===== src/rtl/bpm_uart_pkg.sv =====
// Shared types, ASCII constants and the binary-to-BCD helper for the BPM UART reporter.
package bpm_uart_pkg;

    typedef enum logic [1:0] {
        RPT_IDLE,
        RPT_LOAD,
        RPT_SEND
    } rpt_state_e;

    typedef enum logic [1:0] {
        TX_IDLE,
        TX_START,
        TX_DATA,
        TX_STOP
    } tx_state_e;

    localparam logic [7:0] ASCII_ZERO = 8'h30;
    localparam logic [7:0] ASCII_LF   = 8'h0A;

    // Double-dabble: returns {hundreds, tens, ones} as three BCD nibbles.
    function automatic logic [11:0] bin_to_bcd(input logic [7:0] bin);
        logic [19:0] sr;
        sr = {12'd0, bin};
        for (int i = 0; i < 8; i++) begin
            if (sr[11:8] >= 4'd5)
                sr[11:8] = sr[11:8] + 4'd3;
            if (sr[15:12] >= 4'd5)
                sr[15:12] = sr[15:12] + 4'd3;
            if (sr[19:16] >= 4'd5)
                sr[19:16] = sr[19:16] + 4'd3;
            sr = sr << 1;
        end
        return sr[19:8];
    endfunction

endpackage


===== src/rtl/bpm_uart_reporter_uart_tx_byte.sv =====
// 8N1 byte serializer. A start request in the last STOP cycle chains the next
// character with no idle gap.
module uart_tx_byte
    import bpm_uart_pkg::*;
#(
    parameter int CLKS_PER_BIT = 868
) (
    input  logic       clk,
    input  logic       rst_n,
    input  logic       start,
    input  logic [7:0] data,
    output logic       tx,
    output logic       done
);

    localparam int CNT_W = (CLKS_PER_BIT > 1) ? $clog2(CLKS_PER_BIT) : 1;
    localparam logic [CNT_W-1:0] CNT_LAST = CNT_W'(CLKS_PER_BIT - 1);

    tx_state_e        state_q, state_d;
    logic [CNT_W-1:0] cnt_q, cnt_d;
    logic [2:0]       bit_q, bit_d;
    logic [7:0]       shift_q, shift_d;
    logic             tx_q, tx_d;
    logic             bit_end;

    assign bit_end = (cnt_q == CNT_LAST);
    assign done    = (state_q == TX_STOP) && bit_end;
    assign tx      = tx_q;

    always_comb begin
        state_d = state_q;
        cnt_d   = bit_end ? '0 : cnt_q + 1'b1;
        bit_d   = bit_q;
        shift_d = shift_q;
        tx_d    = tx_q;
        case (state_q)
            TX_IDLE: begin
                cnt_d = '0;
                tx_d  = 1'b1;
                if (start) begin
                    state_d = TX_START;
                    shift_d = data;
                    tx_d    = 1'b0;
                end
            end
            TX_START: begin
                if (bit_end) begin
                    state_d = TX_DATA;
                    bit_d   = 3'd0;
                    tx_d    = shift_q[0];
                end
            end
            TX_DATA: begin
                if (bit_end) begin
                    bit_d = bit_q + 3'd1;
                    if (bit_q == 3'd7) begin
                        state_d = TX_STOP;
                        tx_d    = 1'b1;
                    end else begin
                        shift_d = {1'b0, shift_q[7:1]};
                        tx_d    = shift_q[1];
                    end
                end
            end
            TX_STOP: begin
                if (bit_end) begin
                    if (start) begin
                        state_d = TX_START;
                        shift_d = data;
                        tx_d    = 1'b0;
                    end else begin
                        state_d = TX_IDLE;
                        tx_d    = 1'b1;
                    end
                end
            end
            default: state_d = TX_IDLE;
        endcase
    end

    always_ff @(posedge clk) begin
        if (!rst_n) begin
            state_q <= TX_IDLE;
            cnt_q   <= '0;
            bit_q   <= 3'd0;
            shift_q <= 8'd0;
            tx_q    <= 1'b1;
        end else begin
            state_q <= state_d;
            cnt_q   <= cnt_d;
            bit_q   <= bit_d;
            shift_q <= shift_d;
            tx_q    <= tx_d;
        end
    end

endmodule


===== src/rtl/bpm_uart_reporter.sv =====
// Captures BPM values from the DigitalBlock handshake into a FIFO and reports
// each one as a decimal ASCII line (LF-terminated) over the UART.
module bpm_uart_reporter
    import bpm_uart_pkg::*;
#(
    parameter int FIFO_DEPTH   = 4,
    parameter int CLKS_PER_BIT = 868
) (
    input  logic                          clk,
    input  logic                          rst_n,
    input  logic                          en,
    input  logic [7:0]                    bpm_value,
    input  logic                          bpm_valid,
    output logic                          bpm_copied,
    output logic                          uart_tx,
    output logic                          tx_busy,
    output logic [$clog2(FIFO_DEPTH):0]   fifo_level
);

    localparam int PTR_W = $clog2(FIFO_DEPTH);
    localparam int LVL_W = PTR_W + 1;
    localparam logic [LVL_W-1:0] LVL_FULL = LVL_W'(FIFO_DEPTH);

    rpt_state_e       state_q, state_d;
    logic [7:0]       mem_q [FIFO_DEPTH];
    logic [7:0]       mem_d [FIFO_DEPTH];
    logic [PTR_W-1:0] wr_ptr_q, wr_ptr_d, rd_ptr_q, rd_ptr_d;
    logic [LVL_W-1:0] level_q, level_d;
    logic             armed_q, armed_d;
    logic             copied_q, copied_d;
    logic             busy_q, busy_d;
    logic [7:0]       chars_q [4];
    logic [7:0]       chars_d [4];
    logic [1:0]       char_idx_q, char_idx_d;
    logic [1:0]       last_idx_q, last_idx_d;

    logic [11:0]      bcd_c;
    logic [7:0]       hund_c, tens_c, ones_c;
    logic [7:0]       list_c [4];
    logic [1:0]       last_c;
    logic [1:0]       next_idx;
    logic             capture, pop;
    logic             tx_start, tx_done;
    logic [7:0]       tx_data;

    // Character list for the FIFO head, with leading zeros suppressed.
    always_comb begin
        bcd_c  = bin_to_bcd(mem_q[rd_ptr_q]);
        hund_c = ASCII_ZERO + {4'd0, bcd_c[11:8]};
        tens_c = ASCII_ZERO + {4'd0, bcd_c[7:4]};
        ones_c = ASCII_ZERO + {4'd0, bcd_c[3:0]};
        for (int i = 0; i < 4; i++)
            list_c[i] = ASCII_LF;
        last_c = 2'd1;
        if (bcd_c[11:8] != 4'd0) begin
            list_c[0] = hund_c;
            list_c[1] = tens_c;
            list_c[2] = ones_c;
            last_c    = 2'd3;
        end else if (bcd_c[7:4] != 4'd0) begin
            list_c[0] = tens_c;
            list_c[1] = ones_c;
            last_c    = 2'd2;
        end else begin
            list_c[0] = ones_c;
        end
    end

    assign next_idx = char_idx_q + 2'd1;

    always_comb begin
        capture    = en && bpm_valid && armed_q && (level_q != LVL_FULL);
        pop        = (state_q == RPT_LOAD);
        state_d    = state_q;
        mem_d      = mem_q;
        wr_ptr_d   = wr_ptr_q;
        rd_ptr_d   = rd_ptr_q;
        armed_d    = armed_q;
        copied_d   = capture;
        busy_d     = busy_q;
        chars_d    = chars_q;
        char_idx_d = char_idx_q;
        last_idx_d = last_idx_q;
        tx_start   = 1'b0;
        tx_data    = chars_q[next_idx];

        if (capture) begin
            mem_d[wr_ptr_q] = bpm_value;
            wr_ptr_d        = wr_ptr_q + 1'b1;
            armed_d         = 1'b0;
        end else if (!bpm_valid) begin
            armed_d = 1'b1;
        end
        if (pop)
            rd_ptr_d = rd_ptr_q + 1'b1;
        level_d = level_q + LVL_W'(capture) - LVL_W'(pop);

        case (state_q)
            RPT_IDLE: begin
                if (level_q != '0)
                    state_d = RPT_LOAD;
            end
            RPT_LOAD: begin
                chars_d    = list_c;
                last_idx_d = last_c;
                char_idx_d = 2'd0;
                busy_d     = 1'b1;
                tx_start   = 1'b1;
                tx_data    = list_c[0];
                state_d    = RPT_SEND;
            end
            RPT_SEND: begin
                if (tx_done) begin
                    if (char_idx_q == last_idx_q) begin
                        busy_d  = 1'b0;
                        state_d = RPT_IDLE;
                    end else begin
                        char_idx_d = next_idx;
                        tx_start   = 1'b1;
                    end
                end
            end
            default: state_d = RPT_IDLE;
        endcase
    end

    always_ff @(posedge clk) begin
        if (!rst_n) begin
            state_q    <= RPT_IDLE;
            wr_ptr_q   <= '0;
            rd_ptr_q   <= '0;
            level_q    <= '0;
            armed_q    <= 1'b1;
            copied_q   <= 1'b0;
            busy_q     <= 1'b0;
            char_idx_q <= 2'd0;
            last_idx_q <= 2'd0;
        end else begin
            state_q    <= state_d;
            wr_ptr_q   <= wr_ptr_d;
            rd_ptr_q   <= rd_ptr_d;
            level_q    <= level_d;
            armed_q    <= armed_d;
            copied_q   <= copied_d;
            busy_q     <= busy_d;
            char_idx_q <= char_idx_d;
            last_idx_q <= last_idx_d;
        end
        mem_q   <= mem_d;
        chars_q <= chars_d;
    end

    uart_tx_byte #(
        .CLKS_PER_BIT(CLKS_PER_BIT)
    ) u_tx (
        .clk  (clk),
        .rst_n(rst_n),
        .start(tx_start),
        .data (tx_data),
        .tx   (uart_tx),
        .done (tx_done)
    );

    assign bpm_copied = copied_q;
    assign tx_busy    = busy_q;
    assign fifo_level = level_q;

endmodule

===== config.mk =====
export PLATFORM = asap7
export DESIGN_NAME = bpm_uart_reporter
export DESIGN_NICKNAME = d
export VERILOG_FILES = /design/src/rtl/bpm_uart_pkg.sv /design/src/rtl/bpm_uart_reporter_uart_tx_byte.sv /design/src/rtl/bpm_uart_reporter.sv
export SDC_FILE = /design/constraint.sdc
export NUM_CORES = 1
export LEC_CHECK = 0
export BUFFER_PORTS_ARGS = -buffer_cell BUFx2_ASAP7_75t_R
export CAP_MARGIN = 20
export CORE_ASPECT_RATIO = 0.6
export CORE_MARGIN = 1
export CORE_UTILIZATION = 53
export CORNER = WC
export DETAILED_ROUTE_END_ITERATION = 6
export HOLD_SLACK_MARGIN = 15.0
export PLACE_DENSITY = 0.72
export SYNTH_ARGS = -nofsm -noshare
export SYNTH_HDL_FRONTEND = slang
export SYNTH_HIERARCHICAL = 1
export SYNTH_MINIMUM_KEEP_SIZE = 0
export SYNTH_SLANG_ARGS = --single-unit
export TNS_END_PERCENT = 100

===== constraint.sdc =====
# times in ps, capacitances in fF
create_clock -name clk -period 870 [get_ports clk]
set_input_delay 174 -clock clk [delete_from_list [all_inputs] [get_ports clk]]
set_output_delay 174 -clock clk [all_outputs]
set_load 10 [all_outputs]

==> impl_metrics.env, run 1 <==
export IMPL_synth_most_common_cell="DFFHQNx1"
export IMPL_worst_hold_startpoint="chars_q[20]$_DFFE_PP_"
export IMPL_synth_seq_area_share_pct=29.4
export IMPL_synth_adder_area_share_pct=0.393
export IMPL_synth_xor_area_share_pct=2.82
export IMPL_yosysTopAreaCellShare_pct=29.4
export IMPL_ys_ff_latch=86
export IMPL_grt_usage_pct=8.79
export IMPL_skew_ps=9.98
export IMPL_peakVddDrop_mv=3.77
export IMPL_synthArstFlopShare_pct=0
export IMPL_crit_arrival_ps=877
export IMPL_tritoncts="done"
export IMPL_place_area_um2=83.0
export IMPL_clock_sinks=86
export IMPL_io_buffer_count=17
export IMPL_die_w_um=18.4
export IMPL_layout_nets=669
export IMPL_fin_crit_sh_pct=90.2
export IMPL_drt_iter0_drc=184
export IMPL_ys_types=51
export IMPL_area_delta_synth_final_pct=0.0857
export IMPL_synthFlopType="DFFHQNx1"
export IMPL_final_core_util_pct=53.9
export IMPL_die_h_um=11.8
export IMPL_ant_nets=0
export IMPL_grt_pass1_vias=5189
export IMPL_wl_per_cell_um=2.15
export IMPL_reg2reg_slack_ps=85
export IMPL_power_total_uw=713
export IMPL_clock_fmax_mhz=1270
export IMPL_clk_path_buf_depth=2
export IMPL_worstReg2RegEnd="u_tx/shift_q[0]$_SDFFE_PN0P_"
export IMPL_die_area_um2=217
export IMPL_cts_max_level=3
export IMPL_layout_drive_gt1_share_pct=31.8
export IMPL_rows=36
export IMPL_seq_area_um2=25.1
export IMPL_gp_congestion=0.606
export IMPL_hold_path_class="reg2reg"
export IMPL_start_util_pct=53.8
export IMPL_final_cell_area_um2=85.4
export IMPL_synth_comb_area_leader="compound AO/OA/AOI/OAI gates"
export IMPL_leakagePower_uw=0.971
export IMPL_maxCapViolCount=0
export IMPL_drtPass1Iterations=4
export IMPL_worst_ep_required_time_ps=962
export IMPL_dr_total_vias=6065
export IMPL_critPathKind="reg2reg"
export IMPL_fp_coreArea_um2=159
export IMPL_slew_viol_final=0
export IMPL_numCtsBuffers=9
export IMPL_status="completed"
export IMPL_num_fill_cells=779
export IMPL_final_hold_viol_count=0
export IMPL_power_density_nw_per_um2=8350
export IMPL_fin_crit_ps=785
export IMPL_clk_latency_ps=99
export IMPL_clk_pin_slew_ps=42
export IMPL_grt_pass1_wl_mm=2.51
export IMPL_grt_overflow_total=0
export IMPL_tns_ps=0
export IMPL_final_setup_viol_count=0
export IMPL_drc_errors=0
export IMPL_wirelength_mm=1.58
export IMPL_cp_start_kind="register"
export IMPL_syn_inst=679
export IMPL_n_antenna_cell=0
export IMPL_top_layer="M5"
export IMPL_clock_root_buffer="BUFx4"
export IMPL_ff2ff_path_depth=11
export IMPL_routed_wl_m3_um=643
export IMPL_synth_top_cell_by_area="DFFHQNx1"
export IMPL_whs_path_depth=1
export IMPL_whs_ps=79.5
export IMPL_worstMarginPinSlew_ps=237
export IMPL_grt_max_degree=33
export IMPL_multi_input_area_um2=51.5
export IMPL_rr_startpoint="rd_ptr_q[1]$_SDFFE_PN0P_"
export IMPL_via_per_inst=8.27
export IMPL_end_kind="register"
export IMPL_hold_end="chars_q[20]$_DFFE_PP_"
export IMPL_wl_m2_um=732
export IMPL_synthSimpleGateAreaFrac_pct=26.4
export IMPL_cts_setup_buffers=0
export IMPL_synth_compound_area_share_pct=30.7
export IMPL_dpl_hpwl_mm=1.16
export IMPL_ioPinCount=18
export IMPL_wl_m4_um=185
export IMPL_syn_area_per_cell_um2=0.126
export IMPL_cts_repair_resized=0
export IMPL_synthTopCellsByArea="DFFHQNx1, AO21x1, AND2x2, NAND2x1, NOR2x1"
export IMPL_synth_area_um2=85.3
export IMPL_ys_warnings_count=33
export IMPL_relSlewSlack_pct=26.1
export IMPL_synthTopCellsByCount="DFFHQNx1, AO21x1, INVx1"
export IMPL_rsz0062_at_grt="no"
export IMPL_ctsHoldBuffers=0
export IMPL_path_max_fanout=20
==> power breakdown <==
| part | total (µW) | switching, µW | internal (µW) |
|---|---|---|---|
| registers | 172 | 24.0 | 148 |
| logic | 477 | 249 | 228 |
| clock network | 63.7 | 35.0 | 28.6 |
==> cell families (layout without fill, tap and decap cells) <==
logic type / count (synthesis) / count (layout)
AND/OR/NAND/NOR: 246 / 246
AO/OA/AOI/OAI: 215 / 215
buffers and inverters: 114 / 95
flip-flops: 86 / 86
XOR/XNOR: 15 / 15
adder cells (fa/ha/maj): 2 / 2
other: 1 / 2
==> cell usage in the layout (no fill, tap or decap), drive strengths merged, types with 11 or more instances in the layout <==
master,n
OR2,16
AOI211,11
AOI21,12
AO211,14
AND3,40
OA21,26
DFFHQN,86
OR3,24
AO221,13
XNOR2,12
OR4,11
NAND2,43
AO21,71
BUF,36
AND4,11
AND2,51
OA211,30
NOR2,43
INV,57
==> flip-flops by register name, summed over array words and instances (netlist names), 3 cells and up <==
| signal | count |
|---|---|
| mem_q | 32 |
| chars_q | 14 |
| u_tx/cnt_q | 10 |
| u_tx/shift_q | 8 |
| fifo_level | 3 |
| u_tx/bit_q | 3 |
==> how the worst max path moves through the flow <==
| stage | endpoint | startpoint | slack [ps] |
|---|---|---|---|
| global route | u_tx/shift_q[0]$_SDFFE_PN0P_ | rd_ptr_q[1]$_SDFFE_PN0P_ | 57 |
| finish | u_tx/shift_q[0]$_SDFFE_PN0P_ | rd_ptr_q[1]$_SDFFE_PN0P_ | 85 |
| detailed placement | u_tx/shift_q[2]$_SDFFE_PN0P_ | rd_ptr_q[1]$_SDFFE_PN0P_ | 96 |
| floorplan | u_tx/shift_q[0]$_SDFFE_PN0P_ | u_tx/cnt_q[0]$_SDFF_PP0_ | 108 |
| global placement | u_tx/shift_q[2]$_SDFFE_PN0P_ | rd_ptr_q[1]$_SDFFE_PN0P_ | 112 |
| CTS | u_tx/shift_q[0]$_SDFFE_PN0P_ | rd_ptr_q[1]$_SDFFE_PN0P_ | 89 |
==> routing by layer <==
metal  up-vias  global-route usage [%]
M7           -                       0
M1        2345                       -
M3         399                    14.6
M4          16                    2.58
M5           0                    1.43
M6           0                       0
M2        3305                    24.5
==> metrics by stage <==
stage          instances  setup slack, ps
2_1_floorplan        680              108
3_3_place_gp         717              112
3_5_place_dp         717             96.3
4_1_cts              733             89.4
5_1_grt              733             56.9
6_report             733             84.9
==> layout make-up <==
cell class | instances | share of cell area, %
Tap cell | 72 | 2.46
Inverter | 54 | 2.85
Clock inverter | 5 | 1.09
Sequential cell | 86 | 29.4
Clock buffer | 11 | 1.72
Timing Repair Buffer | 25 | 2.15
Multi-Input combinational cell | 478 | 60.3
Tie cell | 2 | 0.102
==> critical path, cell delays in order, from the launching register on <==
cell and delay (ps):
DFFHQNx1 118, BUFx2 65, AND2x2 42, AO211x2 44, NAND2x1 108, AND2x2 60, AO21x1 59, NOR2x1 70
OA31x2 69, OR3x1 46, AO221x1 44, OA211x2 54
Power figures use the tool's default switching activity.
==> inputs of run 2 (changes only) <==
- ABC_AREA: unset -> 1
==> run 2 against run 1 <==
The flow now finishes with violations (negative setup slack). Count of clock-buffer cells in the layout is the same. Final cell count is 0.27% higher. Via count decreased by 15%. Sequential cell count is the same. Synthesized cell count down 10%. Fmax shrank 11%. Die area fell by 7.8%. Clock skew shrank 1.4 ps. Critical path type unchanged. Critical endpoint unchanged. Highest routed layer unchanged.
==> impl_metrics.env, run 2 <==
export IMPL_yosysTopAreaCellShare_pct=32.3
export IMPL_grt_overflow_total=0
export IMPL_gp_congestion=0.575
export IMPL_final_cell_mix="DFFHQNx1, INVx1, NOR2x1, NAND2x1, OAI21x1"
export IMPL_clock_root_buffer="BUFx4"
export IMPL_relSlewSlack_pct=21.7
export IMPL_cts_max_level=3
export IMPL_path_max_fanout=6
export IMPL_clock_sinks=86
export IMPL_numCtsBuffers=9
export IMPL_wirelength_mm=1.33
export IMPL_syn_area_per_cell_um2=0.128
export IMPL_clock_fmax_mhz=1140
export IMPL_synthTopCellsByCount="DFFHQNx1, INVx1, NOR2x1"
export IMPL_grt_usage_pct=8.62
export IMPL_maxCapViolCount=0
export IMPL_largest_register_ffs=32
export IMPL_syn_inst=608
export IMPL_rr_startpoint="rd_ptr_q[1]$_SDFFE_PN0P_"
export IMPL_reg_top3="mem_q x32, chars_q x14, u_tx/cnt_q x10"
export IMPL_synthTopCellsByArea="DFFHQNx1, OAI21x1, NOR2x1, NAND2x1, AOI21x1"
export IMPL_end_kind="register"
export IMPL_whs_ps=75.3
export IMPL_final_setup_viol_count=5
export IMPL_synthArstFlopShare_pct=0
export IMPL_dpl_hpwl_mm=1.01
export IMPL_worst_hold_startpoint="chars_q[17]$_DFFE_PP_"
export IMPL_violations="negative setup slack"
export IMPL_rsz0062_at_grt="yes"
export IMPL_regMostFlops="mem_q"
export IMPL_tritoncts="done"
export IMPL_crit_arrival_ps=948
export IMPL_ioPinCount=18
export IMPL_skew_ps=8.54
export IMPL_reg2reg_slack_ps=-9
export IMPL_ys_types=45
export IMPL_fin_ws_ps=-8.82
export IMPL_slew_viol_final=0
export IMPL_critPathKind="reg2reg"
export IMPL_clk_pin_slew_ps=45
export IMPL_drtPass1Iterations=4
export IMPL_ys_ff_latch=86
export IMPL_fin_crit_sh_pct=101
export IMPL_synth_seq_area_share_pct=32.3
export IMPL_rows=34
export IMPL_n_antenna_cell=0
export IMPL_ys_warnings_count=33
export IMPL_routed_wl_m3_um=570
export IMPL_worst_ep_required_time_ps=939
export IMPL_clk_latency_ps=98
export IMPL_cp_startpoint="rd_ptr_q[1]$_SDFFE_PN0P_"
export IMPL_top_layer="M5"
export IMPL_ctsHoldBuffers=0
export IMPL_status="complete, but fails checks"
export IMPL_grt_pass1_vias=4774
export IMPL_area_delta_synth_final_pct=9.35
export IMPL_wl_per_cell_um=1.81
export IMPL_synth_most_common_cell="DFFHQNx1"
export IMPL_io_buffer_count=17
export IMPL_dr_total_vias=5175
export IMPL_fin_crit_ps=879
export IMPL_wl_m4_um=120
export IMPL_layout_nets=675
export IMPL_synth_top_cell_by_area="DFFHQNx1"
export IMPL_via_per_inst=7.04
export IMPL_layout_drive_gt1_share_pct=27.7
export IMPL_die_w_um=17.6
export IMPL_synthFlopType="DFFHQNx1"
export IMPL_start_util_pct=54.4
export IMPL_hold_path_class="reg2reg"
export IMPL_cp_start_kind="register"
export IMPL_ant_nets=0
export IMPL_die_h_um=11.4
export IMPL_ff2ff_path_depth=23
export IMPL_die_area_um2=200
export IMPL_grt_max_degree=21
export IMPL_whs_path_depth=1
export IMPL_synth_area_um2=77.6
export IMPL_fp_coreArea_um2=143
export IMPL_worstMarginPinSlew_ps=250
export IMPL_final_common_cell="DFFHQNx1"
export IMPL_final_hold_viol_count=0
export IMPL_grt_pass1_wl_mm=2.23
export IMPL_drc_errors=0
export IMPL_clk_path_buf_depth=2
export IMPL_wl_m2_um=626
export IMPL_drt_iter0_drc=95
[run 2: cell types whose count changed after synthesis, moves of 19 or more]
cell     before  now
OAI21x1       9   55
INVx1        52   74
AOI21x1      12   38
AND3x1       40   11
NOR2x1       43   70
OA211x2      30    2
NAND3x1       0   19
AO21x1       71   36
AND2x2       46   14
[run 2: area by class of cell]
type	instances	area, µm²
clock buffers	11	1.47
flip-flops and latches	86	25.1
multi-input cells	415	46.0
tie cells	2	0.0875
repair buffers	63	5.03
clock inverters	5	0.933
inverters	84	4.24
fillers	706	57.9
repair inverters	1	0.0875
well taps	68	1.98
[run 2: final timing paths]
| path | to |
|---|---|
| max | u_tx/shift_q[0]$_SDFFE_PN0P_ |
| min | chars_q[17]$_DFFE_PP_ |
| max reg2reg | u_tx/shift_q[0]$_SDFFE_PN0P_ |
| min reg2reg | chars_q[17]$_DFFE_PP_ |
[run 2: logic make-up (layout without fill, tap and decap cells)]
logic type / count (synthesis) / after routing / share of synthesized area (%)
xor gates and xnor gates: 20 / 20 / 4.15
buffers and inverters: 106 / 164 / 8.56
AOI/OAI and AO/OA: 184 / 184 / 26.7
adders and majority gates: 1 / 1 / 0.263
and+or+nand+nor: 210 / 210 / 27.9
other: 1 / 2 / 0.0563
DFF: 86 / 86 / 32.3
[run 2: through the flow]
| step | setup slack, ps | cells | util [%] | instance area (µm²) | setup TNS, ps |
|---|---|---|---|---|---|
| 3_5_place_dp | -25.0 | 695 | 56.3 | 80.4 | -78.8 |
| 2_1_floorplan | -0.237 | 609 | - | 77.7 | -0.474 |
| 6_report | -8.82 | 735 | 59.5 | 84.9 | -28.4 |
| 4_1_cts | -17.6 | 728 | 59.0 | 84.3 | -61.5 |
| 5_1_grt | -49.8 | 735 | 59.5 | 84.9 | -225 |
| 3_3_place_gp | -6.91 | 695 | 56.3 | 80.4 | -11.8 |
[run 2: what timing repair did]
action | CTS | global route
resized for setup | 4 | 4
pin swaps | 26 | 25
endpoints found under the hold margin | 0 | 0
setup buffers | 15 | 7
endpoints found under the setup margin | 4 | 6
gates cloned | 2 | 0
[run 2: layer usage]
metal	vias up	GRT usage [%]
M1	2085	-
M2	2828	23.2
M3	244	14.8
M4	18	3.05
M5	0	1.09
M6	0	0
M7	-	0
[run 2: worst max-delay path, cell delays in order (launching register included)]
cell and delay, ps:
DFFHQNx1 93, BUFx6f 45, BUFx6f 36, OAI21x1 18
OAI22x1 51, AND3x4 60, INVx1 17, AOI21x1 37
NOR3x2 35, OAI21x1 50, XOR2x1 51, OAI21x1 30
NAND2x2 37, BUFx6f 34, NOR2x2 13, OAI21x1 47
NAND3x2 32, OAI21x1 25, AOI21x1 23, NAND2x1 27
NAND2x1 19, OAI21x1 21, NAND3x1 22, AOI21x1 21
Power of run 2 is left out: the tool's default activity adds up to more than one toggle a clock period on the data nets, which glitch-free logic cannot reach.
==> inputs of run 3 (changes only) <==
- ABC_AREA: 1 -> unset
- CORE_UTILIZATION: 53 -> 60
- PLACE_DENSITY: 0.72 -> 0.79
==> run 3 against run 2 <==
The run now ends clean. Worst hold slack gained 5.4 ps. Highest routed layer unchanged. Critical path depth shrank 12. Fmax grew 5.9%. Utilization grew 2.7 points. Design area is essentially flat. Count of clock-buffer cells in the layout shrank 1. Critical endpoint unchanged. Global-route usage grew 1.3 points.
==> impl_metrics.env, run 3 (synthesis gave the netlist of run 1 again) <==
export IMPL_num_fill_cells=683
export IMPL_clk_pin_slew_ps=47
export IMPL_die_area_um2=195
export IMPL_hold_path_class="reg2reg"
export IMPL_maxCapViolCount=0
export IMPL_fin_crit_ps=830
export IMPL_final_setup_viol_count=0
export IMPL_fin_ws_ps=40.4
export IMPL_drt_iter0_drc=193
export IMPL_routed_wl_m3_um=654
export IMPL_clock_fmax_mhz=1210
export IMPL_ctsHoldBuffers=0
export IMPL_via_per_inst=8.38
export IMPL_die_w_um=17.4
export IMPL_grt_usage_pct=9.96
export IMPL_layout_drive_gt1_share_pct=31.7
export IMPL_n_antenna_cell=0
export IMPL_cts_repair_resized=0
export IMPL_layout_nets=668
export IMPL_clk_latency_ps=98
export IMPL_clk_path_buf_depth=2
export IMPL_start_util_pct=62.4
export IMPL_numCtsBuffers=9
export IMPL_clock_root_buffer="BUFx4"
export IMPL_worstMarginPinSlew_ps=237
export IMPL_final_cell_mix="DFFHQNx1, AO21x1, INVx1, AND2x2"
export IMPL_skew_ps=7.93
export IMPL_grt_max_degree=33
export IMPL_wirelength_mm=1.58
export IMPL_fin_crit_sh_pct=95.4
export IMPL_whs_ps=80.7
export IMPL_grt_pass1_wl_mm=2.55
export IMPL_wl_m4_um=200
export IMPL_wl_m2_um=706
export IMPL_drc_errors=0
export IMPL_rsz0062_at_grt="no"
export IMPL_ant_nets=0
export IMPL_slew_viol_final=0
export IMPL_cts_setup_buffers=0
export IMPL_path_max_fanout=20
export IMPL_end_kind="register"
export IMPL_relSlewSlack_pct=26.1
export IMPL_grt_pass1_vias=5245
export IMPL_place_area_um2=82.7
export IMPL_die_h_um=11.2
export IMPL_regMostFlops="mem_q"
export IMPL_place_ws_ps=58.8
export IMPL_io_buffer_count=17
export IMPL_area_delta_synth_final_pct=-0.478
export IMPL_drtPass1Iterations=4
export IMPL_cp_start_kind="register"
export IMPL_cts_max_level=3
export IMPL_power_density_nw_per_um2=8350
export IMPL_intPower_uw=398
export IMPL_final_cell_area_um2=84.9
export IMPL_dr_total_vias=6085
export IMPL_dp_cells=710
export IMPL_power_frac_comb_pct=67.5
export IMPL_dpl_hpwl_mm=1.16
export IMPL_largest_register_ffs=32
export IMPL_ioPinCount=18
export IMPL_tns_ps=0
export IMPL_crit_arrival_ps=922
export IMPL_grt_overflow_total=0
export IMPL_swShare_pct=43.7
export IMPL_clock_sinks=86
export IMPL_status="completed"
export IMPL_final_common_cell="DFFHQNx1"
export IMPL_power_frac_seq_pct=24.2
export IMPL_gp_congestion=0.593
export IMPL_finalNonFillerCells=726
export IMPL_wl_per_cell_um=2.17
export IMPL_leakagePower_uw=0.963
export IMPL_clkPwrFrac_pct=8.2
export IMPL_switchingPower_uw=310
export IMPL_reg_top3="mem_q x32, chars_q x14, u_tx/cnt_q x10"
export IMPL_critPathKind="reg2reg"
export IMPL_fp_coreArea_um2=137
export IMPL_rows=33
export IMPL_final_hold_viol_count=0
export IMPL_tritoncts="done"
export IMPL_worst_ep_required_time_ps=963
export IMPL_peakVddDrop_mv=3.47
-- run 3: cell types whose count changed in the layout (fill, tap and decap cells not counted), sizes merged, moves of 16 or more --
cell / before / now
OA211: 2 / 30
NAND3: 20 / 0
AOI21: 38 / 12
INV: 88 / 58
NAND2: 66 / 43
NOR2: 82 / 43
BUF: 74 / 34
OR3: 8 / 24
AND2: 14 / 51
AND3: 12 / 40
AO21: 36 / 71
OAI21: 55 / 9
-- run 3: path summary, 6_finish.rpt --
path                            depth (start not counted)                startpoint                      endpoint  slack, ps
worst max-delay path                                   11  rd_ptr_q[1]$_SDFFE_PN0P_  u_tx/shift_q[0]$_SDFFE_PN0P_         40
worst min-delay path                                    1  chars_q[8]$_SDFFCE_PN0P_      chars_q[8]$_SDFFCE_PN0P_         81
worst min register to register                          1  chars_q[8]$_SDFFCE_PN0P_      chars_q[8]$_SDFFCE_PN0P_         81
worst max register to register                         11  rd_ptr_q[1]$_SDFFE_PN0P_  u_tx/shift_q[0]$_SDFFE_PN0P_         40
-- run 3: routing by layer --
layer | track usage, % | vias up | share of wire [%]
M7 | 0 | - | 0
M6 | 0 | 0 | 0
M5 | 1.79 | 0 | 1.2
M4 | 2.32 | 21 | 13
M3 | 16.8 | 474 | 41
M2 | 27.8 | 3247 | 45
M1 | - | 2343 | -
-- run 3: worst max-delay path: stages, from the launching register on --
cell and delay, ps:
DFFHQNx1 143, BUFx3 69, AND2x2 42, AO211x2 45
NAND2x1 113, AND2x2 61, AO21x1 59, NOR2x1 73
OA31x2 71, OR3x1 46, AO221x1 44, OA211x2 54
-- run 3: final cells by class --
class / instances / area [µm²] / area share (%)
clock buffers: 10 / 1.12 / 1.32
clock inverters: 6 / 1.05 / 1.24
inverters: 54 / 2.43 / 2.87
multi-input cells: 478 / 51.5 / 60.6
flip-flops and latches: 86 / 25.1 / 29.5
well taps: 66 / 1.92 / 2.27
tie cells: 2 / 0.0875 / 0.103
repair buffers: 24 / 1.76 / 2.08
-- run 3: power by group through the flow --
stage               Clock (µW)  Combinational, µW  Sequential, µW
finish                    58.3                479             172
CTS                       59.3                473             172
detailed placement           0                472             176
global placement             0                465             176
floorplan                    0                452             172
global route              61.4                498             174
-- run 3: stage by stage --
| stage | total power (µW) | utilization, % |
|---|---|---|
| after floorplan | 624 | - |
| after global placement | 641 | 60.6 |
| after detailed placement | 648 | 60.6 |
| after CTS | 704 | 62.1 |
| after global routing | 733 | 62.1 |
| final | 709 | 62.1 |
